===== src/rtl/piso_serializer_pkg.sv =====
// piso_serializer_pkg
//   Shared definitions for piso_frame_serializer: the frame FSM state
//   encoding, the fixed start/stop bit lengths and a helper that gives the
//   total frame length in clock cycles.
package piso_serializer_pkg;

  typedef enum logic [2:0] {
    IDLE   = 3'd0,
    START  = 3'd1,
    DATA   = 3'd2,
    PARITY = 3'd3,
    STOP   = 3'd4
  } state_e;

  localparam int START_BIT_CYCLES = 1;
  localparam int STOP_BIT_CYCLES  = 1;

  // Cycles from the first start-bit cycle to the last stop-bit cycle.
  function automatic int frame_length(input int width, input bit parity_en);
    return START_BIT_CYCLES + width + STOP_BIT_CYCLES + (parity_en ? 1 : 0);
  endfunction

endpackage


===== src/rtl/piso_frame_serializer.sv =====
// piso_frame_serializer
//   Accepts parallel words over a valid/ready handshake and sends each one
//   as a framed serial stream, one bit per clock:
//     start bit (~IDLE_LEVEL), DATA_WIDTH payload bits, [parity], stop bit.
//   Serial_Data_Out is registered and feeds the downstream SISO shift
//   register directly on the same clock.
//
//   Build option: define PISO_FRAME_SERIALIZER_PARITY_EN to insert an even
//   parity bit (XOR of the latched word) between payload and stop bit.
//
//   Ports
//     Clk_In            in   system clock, rising edge
//     Reset_In          in   synchronous active-high reset
//     Parallel_Data_In  in   [DATA_WIDTH] word, sampled only on handshake
//     Data_Valid_In     in   upstream offers a word
//     Data_Ready_Out    out  word can be accepted this cycle (combinational)
//     Serial_Data_Out   out  registered serial line
//     Busy_Out          out  FSM is not IDLE
//     Frame_Done_Out    out  high for the cycle the stop bit is on the line
module piso_frame_serializer
  import piso_serializer_pkg::*;
#(
  parameter int   DATA_WIDTH = 8,
  parameter int   LSB_FIRST  = 1,
  parameter logic IDLE_LEVEL = 1'b1
) (
  input  logic                  Clk_In,
  input  logic                  Reset_In,
  input  logic [DATA_WIDTH-1:0] Parallel_Data_In,
  input  logic                  Data_Valid_In,
  output logic                  Data_Ready_Out,
  output logic                  Serial_Data_Out,
  output logic                  Busy_Out,
  output logic                  Frame_Done_Out
);

  localparam int              CNT_W    = $clog2(DATA_WIDTH);
  localparam logic [CNT_W-1:0] LAST_BIT = CNT_W'(DATA_WIDTH - 1);

  state_e                  state_q;
  logic [CNT_W-1:0]        cnt_q;
  logic [DATA_WIDTH-1:0]   shreg_q;
  logic [DATA_WIDTH-1:0]   shreg_d;
  logic                    data_bit;
  logic                    sdo_q;
  logic                    done_q;
  logic                    xfer;
`ifdef PISO_FRAME_SERIALIZER_PARITY_EN
  logic                    par_q;
`endif

  // STOP may accept the next word so frames run back-to-back, but not while
  // reset is being applied on this edge.
  assign Data_Ready_Out  = (state_q == IDLE) || ((state_q == STOP) && !Reset_In);
  assign xfer            = Data_Valid_In && Data_Ready_Out;
  assign Busy_Out        = (state_q != IDLE);
  assign Serial_Data_Out = sdo_q;
  assign Frame_Done_Out  = done_q;

  // The bit on the outgoing end of the shift register and the shifted value.
  always_comb begin
    if (LSB_FIRST != 0) begin
      data_bit = shreg_q[0];
      shreg_d  = {1'b0, shreg_q[DATA_WIDTH-1:1]};
    end else begin
      data_bit = shreg_q[DATA_WIDTH-1];
      shreg_d  = {shreg_q[DATA_WIDTH-2:0], 1'b0};
    end
  end

  // Outputs are registered from the current state, so the line shows a
  // state's bit during the cycle after that state is entered.
  always_ff @(posedge Clk_In) begin
    if (Reset_In) begin
      state_q <= IDLE;
      sdo_q   <= IDLE_LEVEL;
      done_q  <= 1'b0;
      cnt_q   <= '0;
      shreg_q <= '0;
`ifdef PISO_FRAME_SERIALIZER_PARITY_EN
      par_q   <= 1'b0;
`endif
    end else begin
      done_q <= 1'b0;
      if (xfer) begin
        shreg_q <= Parallel_Data_In;
`ifdef PISO_FRAME_SERIALIZER_PARITY_EN
        par_q   <= ^Parallel_Data_In;
`endif
      end
      case (state_q)
        IDLE: begin
          sdo_q <= IDLE_LEVEL;
          if (xfer) state_q <= START;
        end
        START: begin
          sdo_q   <= ~IDLE_LEVEL;
          cnt_q   <= '0;
          state_q <= DATA;
        end
        DATA: begin
          sdo_q   <= data_bit;
          shreg_q <= shreg_d;
          // Hold the counter on the last bit so it never wraps in a frame.
          if (cnt_q == LAST_BIT) begin
`ifdef PISO_FRAME_SERIALIZER_PARITY_EN
            state_q <= PARITY;
`else
            state_q <= STOP;
`endif
          end else begin
            cnt_q <= cnt_q + 1'b1;
          end
        end
`ifdef PISO_FRAME_SERIALIZER_PARITY_EN
        PARITY: begin
          sdo_q   <= par_q;
          state_q <= STOP;
        end
`endif
        STOP: begin
          sdo_q   <= IDLE_LEVEL;
          done_q  <= 1'b1;
          state_q <= xfer ? START : IDLE;
        end
        default: begin
          sdo_q   <= IDLE_LEVEL;
          state_q <= IDLE;
        end
      endcase
    end
  end

endmodule


===== config.mk =====
export PLATFORM = ihp-sg13g2
export DESIGN_NAME = piso_frame_serializer
export DESIGN_NICKNAME = d
export VERILOG_FILES = /design/src/rtl/piso_serializer_pkg.sv /design/src/rtl/piso_frame_serializer.sv
export SDC_FILE = /design/constraint.sdc
export NUM_CORES = 1
export LEC_CHECK = 0
export BUFFER_PORTS_ARGS = -buffer_cell sg13g2_buf_1
export CAP_MARGIN = 25
export CORE_MARGIN = 17
export CORE_UTILIZATION = 30
export DETAILED_ROUTE_END_ITERATION = 12
export GPL_TIMING_DRIVEN = 1
export PLACE_DENSITY = 0.45
export SLEW_MARGIN = 30
export SYNTH_ARGS = -nofsm -noshare
export SYNTH_HDL_FRONTEND = slang
export SYNTH_SLANG_ARGS = --single-unit

===== constraint.sdc =====
create_clock -name Clk_In -period 1.32 [get_ports Clk_In]
set_input_delay 0.066 -clock Clk_In [delete_from_list [all_inputs] [get_ports Clk_In]]
set_output_delay 0.066 -clock Clk_In [all_outputs]
set_load 0.02 [all_outputs]

Word-level counts from Yosys, hierarchy flattened
Cells that the tools add are included.

Register bits: 16. Logic and storage cells: 35.

Add/subtract/negate cells: 1. Equal/unequal tests: 7. Mux-type cells: 10. Reductions and logical operators: 11.

Operators with widths (count): $mux W7 (2); $pmux W3 S4 (1); $mux W3 (3); $eq A3 B3 Y1 const B (2); $ne A2 B2 Y1 const B (3); $pmux W3 S2 (1); $reduce_and A2 Y1 (2); $reduce_bool A2 Y1 (2); $add A3 B1 Y3 const B (1); $eq A3 B1 Y1 const B (1); $eq A3 B2 Y1 const B (1); $logic_not A3 Y1 (1); $reduce_bool A3 Y1 (1); $logic_and A1 B1 Y1 (2); $mux W1 (2); $pmux W1 S2 (1); $reduce_or A2 Y1 (1); $logic_not A1 Y1 (1); $logic_or A1 B1 Y1 (1).

Logic depth before layout (Yosys ltp)
Gate-level depths: netlist of run 1.

Depth after elaboration: 6. Mapped depth: 7. Gate-level depth less buffers: 4.

Worst setup path after synthesis of run 1
Ideal clock, no wire load.

Path type: reg2reg. Start: register state_q[2]. End: register shreg_q[6]. Arrival: 0.750 ns. Setup slack: 0.432 ns. Stages on the path, launching flop included: 7. Clock period less this slack: 0.888 ns. Path through: dfrbpq_1 buf_8 nor2_2 and2_1 buf_8 a21oi_2 a221oi_1.

Word-level cells in the longest chain between the ends: 5.

Ends and longest elaborated chain: start: declaration (line piso_frame_serializer.sv:40) `state_e state_q;`; start signal: assignment (line piso_frame_serializer.sv:124) `state_q <= xfer ? START : IDLE;`; $eq A3 B3 Y1 (line piso_frame_serializer.sv:54) `assign Data_Ready_Out = (state_q == IDLE) || ((state_q == STOP) && !Reset_In);`; $logic_and A1 B1 Y1 (line piso_frame_serializer.sv:54); $logic_or A1 B1 Y1 (line piso_frame_serializer.sv:54); $logic_and A1 B1 Y1 (line piso_frame_serializer.sv:55) `assign xfer = Data_Valid_In && Data_Ready_Out;`; $reduce_bool A2 Y1 (no source line); end signal: assignment (line piso_frame_serializer.sv:86) `shreg_q <= Parallel_Data_In;`; end signal: assignment (line piso_frame_serializer.sv:103) `shreg_q <= shreg_d;`; end: declaration (line piso_frame_serializer.sv:42) `logic [DATA_WIDTH-1:0] shreg_q;`.

Parallel ways exist; a longest one is shown, timed or not. A chain may end at the register's enable or synchronous reset.

Final worst setup path of run 1
Start: register state_q[0]. End: register shreg_q[6].

Same word-level chain as after synthesis.

==> results of run 1 <==
## area by class of cell
type                       count  area, um2
tie                           16      116.1
multi-input combinational     62      635.0
clock buffer                   5      72.58
sequential                    16      783.8
timing repair buffer          22      159.7
inverter                      10      54.43
fill                         335       3143
## power groups by stage
stage | registers (mW) | clock network, mW | logic [mW]
2_1_floorplan | 0.709 | 0 | 0.0925
3_3_place_gp | 0.711 | 0 | 0.109
3_5_place_dp | 0.711 | 0 | 0.109
4_1_cts | 0.704 | 0.264 | 0.110
5_1_grt | 0.706 | 0.285 | 0.124
6_report | 0.704 | 0.252 | 0.108
## through the flow
step	total power [mW]	cell area, um2	cells
floorplan	0.8020	1720	111
global placement	0.8198	1749	126
detailed placement	0.8198	1749	126
CTS	1.077	1822	131
global route	1.115	1822	131
finish	1.064	1822	131
## registers in the layout, indices dropped and copies added, names as in the netlist
signal / cells
shreg_q: 8
Serial_Data_Out: 1
Frame_Done_Out: 1
cnt_q: 3
state_q: 3
## synthesized netlist by cell type (all sizes together)
master	number	area, um2
or2	2	18.14
buf	7	130.6
a22oi	1	10.85
nor4	2	21.77
o21ai	4	36.29
a21o	1	12.70
a221oi	7	101.6
nand2b	2	18.14
nor2	5	39.92
dfrbpq	16	783.8
nor3	8	72.58
or3	1	14.52
nor2b	4	36.29
nand2	10	76.20
and2	2	18.14
a21oi	11	132.5
inv	10	54.43
nand3b	1	12.70
tiehi	1	7.258
and3	1	12.70
## layer usage
metal | part of all wire [%] | vias to the layer above | GRT usage (%)
Metal5 | 0 | - | 0
Metal3 | 50 | 6 | 6.392
Metal4 | 0.71 | 0 | 0
Metal2 | 49 | 291 | 8.816
Metal1 | - | 399 | -
## critical path, cell delays in order (launching register included)
cell      delay [ns]
dfrbpq_1        0.23
nor2_2          0.18
and2_1          0.26
a21oi_2         0.10
a221oi_1        0.16
## how the worst max path moves through the flow
stage	cells past startpoint	to	slack [ns]
finish	4	shreg_q[6]$_SDFFE_PP0P_	0.24
global route	6	state_q[1]$_SDFFE_PP0P_	0.14
CTS	4	shreg_q[6]$_SDFFE_PP0P_	0.21
detailed placement	4	shreg_q[6]$_SDFFE_PP0P_	0.23
global placement	4	shreg_q[6]$_SDFFE_PP0P_	0.28
floorplan	6	shreg_q[6]$_SDFFE_PP0P_	0.43
## kinds of logic after synthesis
group	count (synthesis)	synth area share, %
flops	16	48.65
other cells	1	0.4505
buf+inv	17	11.49
compound gates	24	18.24
simple gates	38	21.17
==> flow_metrics.py, run 1 <==
metrics = {
    "timing": {
        "relSlewSlack_pct": 92.05,
        "fmax_mhz": 922.4,
        "slew_viol_final": 0,
        "setup_violations": 0,
        "drv_fanout": 0,
        "finalCritPeriodShare_pct": 82.13,
        "hold_viol": 0,
        "period_needed_ns": 1.084,
        "fin_skew_ns": 0.001798,
        "rsz0062_at_grt": "false",
        "worst_slew_pin_slew_ns": 0.1993,
        "tns_ns": 0,
        "worst_slack_ns": 0.2359,
        "timing.hold.ws_ns": 0.05108,
    },
    "cts": {
        "post-cts-setup-buffer-count": 0,
        "cts_root_buf": "buf_4",
        "clk_pin_slew_ns": 0.04,
        "htreeDepth": 2,
        "worstSkewPairLatency_ns": 0.19,
        "cts_resized": 0,
        "ctsLongestPathBuffers": 2,
        "cts_sinks": 16,
        "cts_hold_buf": 0,
        "numCtsBuffers": 5,
        "cts_tree": "done",
    },
    "power": {
        "power_leakage_nw": 199.3,
        "clockPowerShare_pct": 23.7,
        "power.share.sequential_pct": 66.2,
        "switching_share_pct": 18.09,
        "ir_worst_vdd_mv": 1.685,
        "p_sw_mw": 0.1924,
        "powerDensity_mw_per_mm2": 583.8,
        "p_int_mw": 0.8709,
        "pwr-share-comb_pct": 10.1,
    },
    "detailed_routing": {
        "viasPerCell": 5.313,
        "drt_pass1_iterations": 4,
        "wl_um": 2686,
        "metal3_length_um": 1345,
        "routedWlPerCell_um": 20.50,
        "wl_metal4_um": 19,
        "drc": 0,
        "wl_metal2_um": 1320,
        "drt-initial-drc-count": 34,
        "postRouteAntennaNets": 0,
        "vias": 696,
    },
    "floorplanning": {
        "row_count": 18,
        "taps": 0,
        "core_area_mm2": 0.004964,
        "die_w_um": 107.3,
        "die_h_um": 107.3,
        "pin_count": 15,
        "die_area_mm2": 0.01151,
        "start_util_pct": 32.46,
    },
    "grt": {
        "antenna_found_initial": 0,
        "grt_usage_pct": 3.734,
        "grt_overflow_total": 0,
        "grt_first_pass_wirelength_um": 4392,
        "grt_pass1_vias": 758,
        "grt_max_degree": 9,
    },
    "critical_path": {
        "regToRegSetupSlack_ns": 0.24,
        "critPathMaxFanout": 8,
        "rr_endpoint": "shreg_q[6]$_SDFFE_PP0P_",
        "arrival_ns": 1.12,
        "r2r_start": "state_q[0]$_SDFFE_PP0P_",
        "startpoint": "state_q[0]$_SDFFE_PP0P_",
        "end_kind": "flop",
        "rr_worst_depth": 4,
        "crit_path_start_kind": "flop",
        "crit_type": "flop to flop",
        "required_ns": 1.36,
    },
    "synthesis": {
        "yosysWarnings": 1,
        "ys_seq_elements": 16,
        "ys_types": 25,
        "synthCells": 96,
        "synth_area_mm2": 0.001611,
        "ys_seq_area_share_pct": 48.65,
        "syn_avg_cell_area_um2": 16.78,
    },
    "final_layout": {
        "final_core_util_pct": 36.70,
        "final_common_cell": "buf_1",
        "final_cell_mix": "22 x buf_1, 16 x dfrbpq_1, 16 x tiehi, 10 x inv_1, 9 x nand2_1",
        "layout.nets": 144,
        "diodes": 0,
        "syn2layout_area_growth_pct": 13.06,
        "drive_above_1_share_pct": 10.69,
    },
    "status": {
        "run_status": "finished clean",
    },
    "worst_hold_path": {
        "min_path_type": "input pin to flop",
        "whs_path_depth": 3,
        "worst_hold_path.endpoint": "shreg_q[2]$_SDFFE_PP0P_",
        "worstHoldStart": "Parallel_Data_In[2]",
    },
    "placement": {
        "dp_slack_ns": 0.2274,
        "io_buffers": 14,
        "globalplace.congestion": 0.4776,
        "place_hpwl_um": 2025,
    },
    "job": {
        "max-cap-violations": 0,
    },
}
No activity file was read; power rests on OpenSTA's default activity.
==> run 2, diff against run 1 <==
--- a/config.mk
+++ b/config.mk
@@ -5,13 +5,14 @@
 export SDC_FILE = /design/constraint.sdc
 export NUM_CORES = 1
 export LEC_CHECK = 0
+export ABC_AREA = 1
 export BUFFER_PORTS_ARGS = -buffer_cell sg13g2_buf_1
 export CAP_MARGIN = 25
 export CORE_MARGIN = 17
 export CORE_UTILIZATION = 30
 export DETAILED_ROUTE_END_ITERATION = 12
 export GPL_TIMING_DRIVEN = 1
-export PLACE_DENSITY = 0.45
+export PLACE_DENSITY = 0.47
 export SLEW_MARGIN = 30
 export SYNTH_ARGS = -nofsm -noshare
 export SYNTH_HDL_FRONTEND = slang
==> constraint.sdc (replaced) <==
create_clock -name Clk_In -period 0.9 [get_ports Clk_In]
set_input_delay 0.045 -clock Clk_In [delete_from_list [all_inputs] [get_ports Clk_In]]
set_output_delay 0.045 -clock Clk_In [all_outputs]
set_load 0.02 [all_outputs]
==> run 2 against run 1 <==
Net effect: utilization increased by 4.0 points; die area decreased by 2.9%; clock skew about the same; non-clock buffer count increased by 8; clock power increased by 68%; first-iteration DRC count decreased by 35%; cell count increased by 19%; synthesized cell count increased by 10%; largest power group unchanged; highest routed layer is now Metal3.
==> flow_metrics.py, run 2 <==
metrics = {
    "timing": {
        "fmax_mhz": 1147,
        "fin_skew_ns": 0.001948,
        "slew_viol_final": 0,
        "relSlewSlack_pct": 94.92,
        "rsz0062_at_grt": "true",
        "hold_viol": 0,
        "finalCritPeriodShare_pct": 96.86,
        "period_needed_ns": 0.8717,
        "tns_ns": 0,
        "setup_violations": 0,
        "timing.hold.ws_ns": 0.05319,
        "worst_slew_pin_slew_ns": 0.1273,
        "drv_fanout": 0,
    },
    "synthesis": {
        "ys_seq_elements": 16,
        "synthCells": 106,
        "synth_area_leaders": "dfrbpq_1 51%, nand2_1 9.4%, a21oi_1 6.5%, nand3_1 5.3%, nor2_1 5.2%",
        "yosys_most_used_dff": "dfrbpq_1",
        "yosysWarnings": 1,
        "synth_area_mm2": 0.001544,
        "synth_top_area_share_pct": 50.76,
        "synth_top_cell_by_area": "dfrbpq_1",
        "syn_avg_cell_area_um2": 14.57,
        "ys_types": 19,
        "ys_seq_area_share_pct": 50.76,
        "yosysMostFrequentCell": "nand2_1",
        "synth_top_cells_by_count": "20 x nand2_1, 16 x dfrbpq_1, 12 x inv_1, 11 x a21oi_1, 11 x nor2_1",
    },
    "cts": {
        "htreeDepth": 2,
        "cts_sinks": 16,
        "worstSkewPairLatency_ns": 0.19,
        "ctsLongestPathBuffers": 2,
        "numCtsBuffers": 5,
        "cts_root_buf": "buf_4",
        "cts_tree": "done",
        "clk_pin_slew_ns": 0.04,
    },
    "floorplanning": {
        "die_h_um": 105.7,
        "die_area_mm2": 0.01118,
        "core_area_mm2": 0.004834,
        "die_w_um": 105.7,
        "taps": 0,
        "start_util_pct": 31.94,
        "pin_count": 15,
        "row_count": 18,
    },
    "detailed_routing": {
        "vias": 714,
        "postRouteAntennaNets": 0,
        "wl_um": 2564,
        "drt-initial-drc-count": 22,
        "viasPerCell": 4.577,
        "drc": 0,
        "drt_pass1_iterations": 4,
        "routedWlPerCell_um": 16.44,
    },
    "grt": {
        "grt_first_pass_wirelength_um": 4140,
        "use_metal2_pct": 9.426,
        "grt_busiest_layer": "Metal2",
        "grt_max_degree": 9,
        "antenna_found_initial": 0,
        "grt_usage_pct": 3.621,
        "use_metal3_pct": 5.530,
        "grt_pass1_vias": 693,
        "use_metal4_pct": 0,
        "grt_overflow_total": 0,
    },
    "final_layout": {
        "reg_top3": "shreg_q (8), cnt_q (3), state_q (3)",
        "drive_above_1_share_pct": 16.67,
        "final_cell_mix": "28 x buf_1, 18 x nand2_1, 16 x tiehi, 14 x dfrbpq_1, 12 x inv_1",
        "layout.nets": 166,
        "diodes": 0,
        "nFillCells": 323,
        "fin_area_mm2": 0.001967,
        "largest_register": "shreg_q",
        "largest_reg_flops": 8,
        "syn2layout_area_growth_pct": 27.38,
        "final_common_cell": "buf_1",
    },
    "job": {
        "max-cap-violations": 0,
    },
    "critical_path": {
        "critPathBufInv": 1,
        "end_kind": "flop",
        "max_stage_delay_ns": 0.20,
        "crit_cells": 7,
        "crit_slowest_cell": "dfrbpq_2",
        "rr_worst_depth": 7,
        "crit_path_start_kind": "flop",
        "crit_type": "flop to flop",
        "cp_top_family": "simple AND/OR/NAND/NOR gates",
        "critPathMaxFanout": 5,
        "worstPathCellList": "nor2_2 > nand2_2 > buf_4 > a21oi_2 > nor2b_2 > a21oi_1 > nor2_1",
        "required_ns": 0.97,
        "arrival_ns": 0.94,
    },
    "status": {
        "run_status": "finished clean",
    },
    "placement": {
        "place_hpwl_um": 2014,
        "globalplace.congestion": 0.4543,
        "dpl-instance-area_mm2": 0.001834,
        "io_buffers": 14,
    },
    "power": {
        "ir_worst_vdd_mv": 3.083,
        "powerDensity_mw_per_mm2": 880.4,
        "power_leakage_nw": 183.6,
    },
    "worst_hold_path": {
        "min_path_type": "input pin to flop",
        "whs_path_depth": 3,
    },
}
[run 2: cell types whose count changed in the layout (fill, tap and decap cells not counted), sizes merged, moves of 5 or more]
cell,delta
nand2,+16
nand3,+9
a221oi,-7
buf,+11
nor2b,+5
nor3,-7
nor2,+8
[run 2: final cells by class]
type | count | area (um2) | area share [%]
Inverter | 12 | 65.32 | 3.321
Timing Repair Buffer | 30 | 248.6 | 12.64
Tie cell | 16 | 116.1 | 5.904
Multi-Input combinational cell | 74 | 655.0 | 33.30
Clock buffer | 8 | 94.35 | 4.797
Sequential cell | 16 | 787.5 | 40.04
[run 2: metal layers]
| layer | vias up | routed length [um] |
|---|---|---|
| Metal5 | - | 0 |
| Metal4 | 0 | 0 |
| Metal3 | 0 | 1101 |
| Metal2 | 284 | 1462 |
| Metal1 | 430 | - |
[run 2: final timing paths]
| check | start | to | slack (ns) |
|---|---|---|---|
| max | state_q[0]$_SDFFE_PP0P_ | cnt_q[0]$_SDFFE_PP0P_ | 0.03 |
| min | Parallel_Data_In[7] | shreg_q[7]$_SDFFE_PP0P_ | 0.05 |
| max reg2reg | state_q[0]$_SDFFE_PP0P_ | cnt_q[0]$_SDFFE_PP0P_ | 0.03 |
| min reg2reg | cnt_q[1]$_SDFFE_PP0P_ | cnt_q[1]$_SDFFE_PP0P_ | 0.32 |
[run 2: per-stage QoR]
step | total power, mW | setup slack [ns] | utilization (%) | cells
global placement | 1.304 | -0.003968 | 37.95 | 146
floorplan | 1.228 | 0.004683 | - | 121
finish | 1.731 | 0.02825 | 40.69 | 156
detailed placement | 1.307 | -0.003751 | 37.95 | 146
global route | 1.816 | -0.07567 | 40.69 | 156
CTS | 1.742 | -0.002960 | 40.02 | 154
[run 2: worst min-delay path: cells and delay by family]
kind,cells,cell delay [ns]
simple gates,1,0.04
buf+inv,1,0.05
compound gates,1,0.07
[run 2: report_power, final]
group	switching [mW]	total [mW]	internal [mW]
Combinational	0.142	0.255	0.113
Clock	0.182	0.423	0.241
Sequential	0.0162	1.05	1.04
Total	0.340	1.73	1.39
[run 2: cells by family after synthesis]
kind of cell / after synthesis / synth area share [%]
other: 1 / 0.4700
flip-flops: 16 / 50.76
AO/OA/AOI/OAI: 14 / 8.578
AND/OR/NAND/NOR: 60 / 32.90
buffers and inverters: 15 / 7.286
[run 2: what timing repair did]
item,CTS,global route
pin swaps,0,2
endpoints found under the setup margin,2,13
hold buffers,0,0
setup buffers,0,2
resized for setup,2,5
==> run 3, diff against run 2 <==
--- a/config.mk
+++ b/config.mk
@@ -8,11 +8,14 @@
 export ABC_AREA = 1
 export BUFFER_PORTS_ARGS = -buffer_cell sg13g2_buf_1
 export CAP_MARGIN = 25
+export CORE_ASPECT_RATIO = 0.9
 export CORE_MARGIN = 17
 export CORE_UTILIZATION = 30
+export CTS_CLUSTER_DIAMETER = 120
 export DETAILED_ROUTE_END_ITERATION = 12
 export GPL_TIMING_DRIVEN = 1
 export PLACE_DENSITY = 0.47
+export RECOVER_POWER = 50
 export SLEW_MARGIN = 30
 export SYNTH_ARGS = -nofsm -noshare
 export SYNTH_HDL_FRONTEND = slang
==> run 3 against run 2 <==
Net effect: sequential share of layout area shrank 0.38 points; fmax down 2.2%; first-iteration DRC count rose by 120%; non-clock buffer count grew 3; cell area rose by 1.2%; clock power shrank 2%; clock-buffer cell count unchanged; hold slack got worse by 0.0060 ns; global-route usage increased by 0.12 points; sequential power barely moved; register-to-register slack worse by 0.02 ns.
==> flow_metrics.py, run 3 (synthesis results as in run 2) <==
metrics = {
    "timing": {
        "finalCritPeriodShare_pct": 99.00,
        "worst_slew_pin_slew_ns": 0.1220,
        "slew_viol_final": 0,
        "setup_violations": 0,
        "hold_viol": 0,
        "period_needed_ns": 0.8910,
        "drv_fanout": 0,
        "fmax_mhz": 1122,
        "tns_ns": 0,
        "relSlewSlack_pct": 95.14,
        "rsz0062_at_grt": "true",
        "fin_skew_ns": 0.003165,
    },
    "power": {
        "power_leakage_nw": 180.5,
        "ir_worst_vdd_mv": 8.241,
        "powerDensity_mw_per_mm2": 867.0,
        "total_power_mw": 1.726,
    },
    "floorplanning": {
        "die_w_um": 109.6,
        "die_area_mm2": 0.01119,
        "core_area_mm2": 0.004812,
        "taps": 0,
        "row_count": 17,
        "start_util_pct": 32.09,
        "pin_count": 15,
        "die_h_um": 102.1,
    },
    "critical_path": {
        "critPathMaxFanout": 2,
        "required_ns": 0.97,
        "arrival_ns": 0.96,
        "cp_common_cell": "buf_1",
        "crit_cells": 10,
        "crit_slowest_cell": "dfrbpq_2",
        "crit_type": "flop to flop",
        "crit_path_start_kind": "flop",
        "cp_top_family": "buffers and inverters",
        "regToRegSetupSlack_ns": 0.009,
        "rr_worst_depth": 10,
        "max_stage_delay_ns": 0.19,
        "end_kind": "flop",
        "critPathBufInv": 8,
        "worstPathCellList": "inv_2 > nor2_2 > nand2_2 > buf_1 > buf_1 > buf_1 > buf_1 > buf_1 > buf_1 > inv_1",
    },
    "job": {
        "max-cap-violations": 0,
    },
    "cts": {
        "worstSkewPairLatency_ns": 0.19,
        "cts_sinks": 16,
        "htreeDepth": 2,
        "clk_pin_slew_ns": 0.04,
        "ctsLongestPathBuffers": 2,
        "cts_tree": "done",
        "numCtsBuffers": 5,
        "cts_root_buf": "buf_4",
    },
    "worst_hold_path": {
        "min_path_type": "input pin to flop",
        "whs_path_depth": 3,
    },
    "grt": {
        "grt_overflow_total": 0,
        "grt_first_pass_wirelength_um": 4320,
        "grt_pass1_vias": 760,
        "grt_max_degree": 9,
        "antenna_found_initial": 0,
        "grt_usage_pct": 3.736,
    },
    "detailed_routing": {
        "drc": 0,
        "wl_um": 2801,
        "routedWlPerCell_um": 17.62,
        "viasPerCell": 4.824,
        "drt_pass1_iterations": 4,
        "drt-initial-drc-count": 49,
        "vias": 767,
        "postRouteAntennaNets": 0,
    },
    "final_layout": {
        "stdcell_count": 159,
        "largest_reg_flops": 8,
        "largest_register": "shreg_q",
        "layout.nets": 169,
        "syn2layout_area_growth_pct": 28.91,
        "diodes": 0,
        "nFillCells": 323,
        "final_cell_mix": "30 x buf_1, 20 x nand2_1, 16 x tiehi, 13 x dfrbpq_1",
        "drive_above_1_share_pct": 16.98,
        "reg_top3": "shreg_q (8), cnt_q (3), state_q (3)",
        "final_common_cell": "buf_1",
        "final_core_util_pct": 41.37,
    },
    "placement": {
        "place_hpwl_um": 1989,
        "globalplace.congestion": 0.4483,
        "post-place-cells": 143,
        "io_buffers": 14,
    },
    "status": {
        "run_status": "finished clean",
    },
}
==> run 3: cell types whose count changed in the layout (fill, tap and decap cells not counted) <==
cell | before | now
buf_1 | 28 | 30
buf_2 | 1 | 3
dfrbpq_2 | 2 | 3
buf_4 | 9 | 7
nand2_2 | 8 | 6
inv_1 | 12 | 11
dfrbpq_1 | 14 | 13
inv_2 | 0 | 1
buf_8 | 0 | 1
nand2_1 | 18 | 20
==> run 3: final cells by class <==
class	instances	area, um2	area share (%)
multi-input cells	74	647.7	32.54
tie cells	16	116.1	5.834
repair buffers	33	275.8	13.86
clock buffers	8	94.35	4.740
inverters	12	67.13	3.373
flip-flops and latches	16	789.3	39.65
==> run 3: where the power goes <==
part	internal (mW)	total, mW	switching, mW
Clock	0.241	0.415	0.174
Sequential	1.04	1.05	0.0157
Combinational	0.113	0.257	0.144
==> run 3: worst paths after layout <==
| path | startpoint | endpoint |
|---|---|---|
| hold reg to reg | shreg_q[7]$_SDFFE_PP0P_ | shreg_q[7]$_SDFFE_PP0P_ |
| hold / removal | Parallel_Data_In[7] | shreg_q[7]$_SDFFE_PP0P_ |
| setup / recovery | state_q[2]$_SDFFE_PP0P_ | Frame_Done_Out$_SDFF_PP0_ |
| setup reg to reg | state_q[2]$_SDFFE_PP0P_ | Frame_Done_Out$_SDFF_PP0_ |
==> run 3: what timing repair did <==
action | CTS | global route
setup endpoints to repair | 0 | 12
hold buffers | 0 | 0
setup buffers | 0 | 8
gates resized for setup | 0 | 9
==> run 3: worst reg2reg max path, stage delays in order (launching register included) <==
cell and delay (ns):
dfrbpq_2 0.19, inv_2 0.04, nor2_2 0.05, nand2_2 0.06, buf_1 0.08, buf_1 0.07, buf_1 0.07, buf_1 0.06
buf_1 0.06, buf_1 0.07, inv_1 0.03
==> run 3: metal layers <==
metal	vias to the layer above	track usage [%]	wire length, um
Metal1	434	-	-
Metal2	322	8.515	1507
Metal3	11	6.641	1207
Metal4	0	0	85
Metal5	-	0	0
==> run 3: metrics by stage <==
| stage | cell area [um2] | setup slack (ns) | hold slack, ns |
|---|---|---|---|
| after detailed placement | 1807 | 0.02047 | 0.2458 |
| after global routing | 1990 | -0.09573 | 0.06063 |
| after floorplan | 1655 | 0.004683 | 0.1586 |
| final | 1990 | 0.008987 | 0.04721 |
| after CTS | 1901 | 0.005588 | 0.04621 |
| after global placement | 1807 | 0.02484 | 0.2496 |
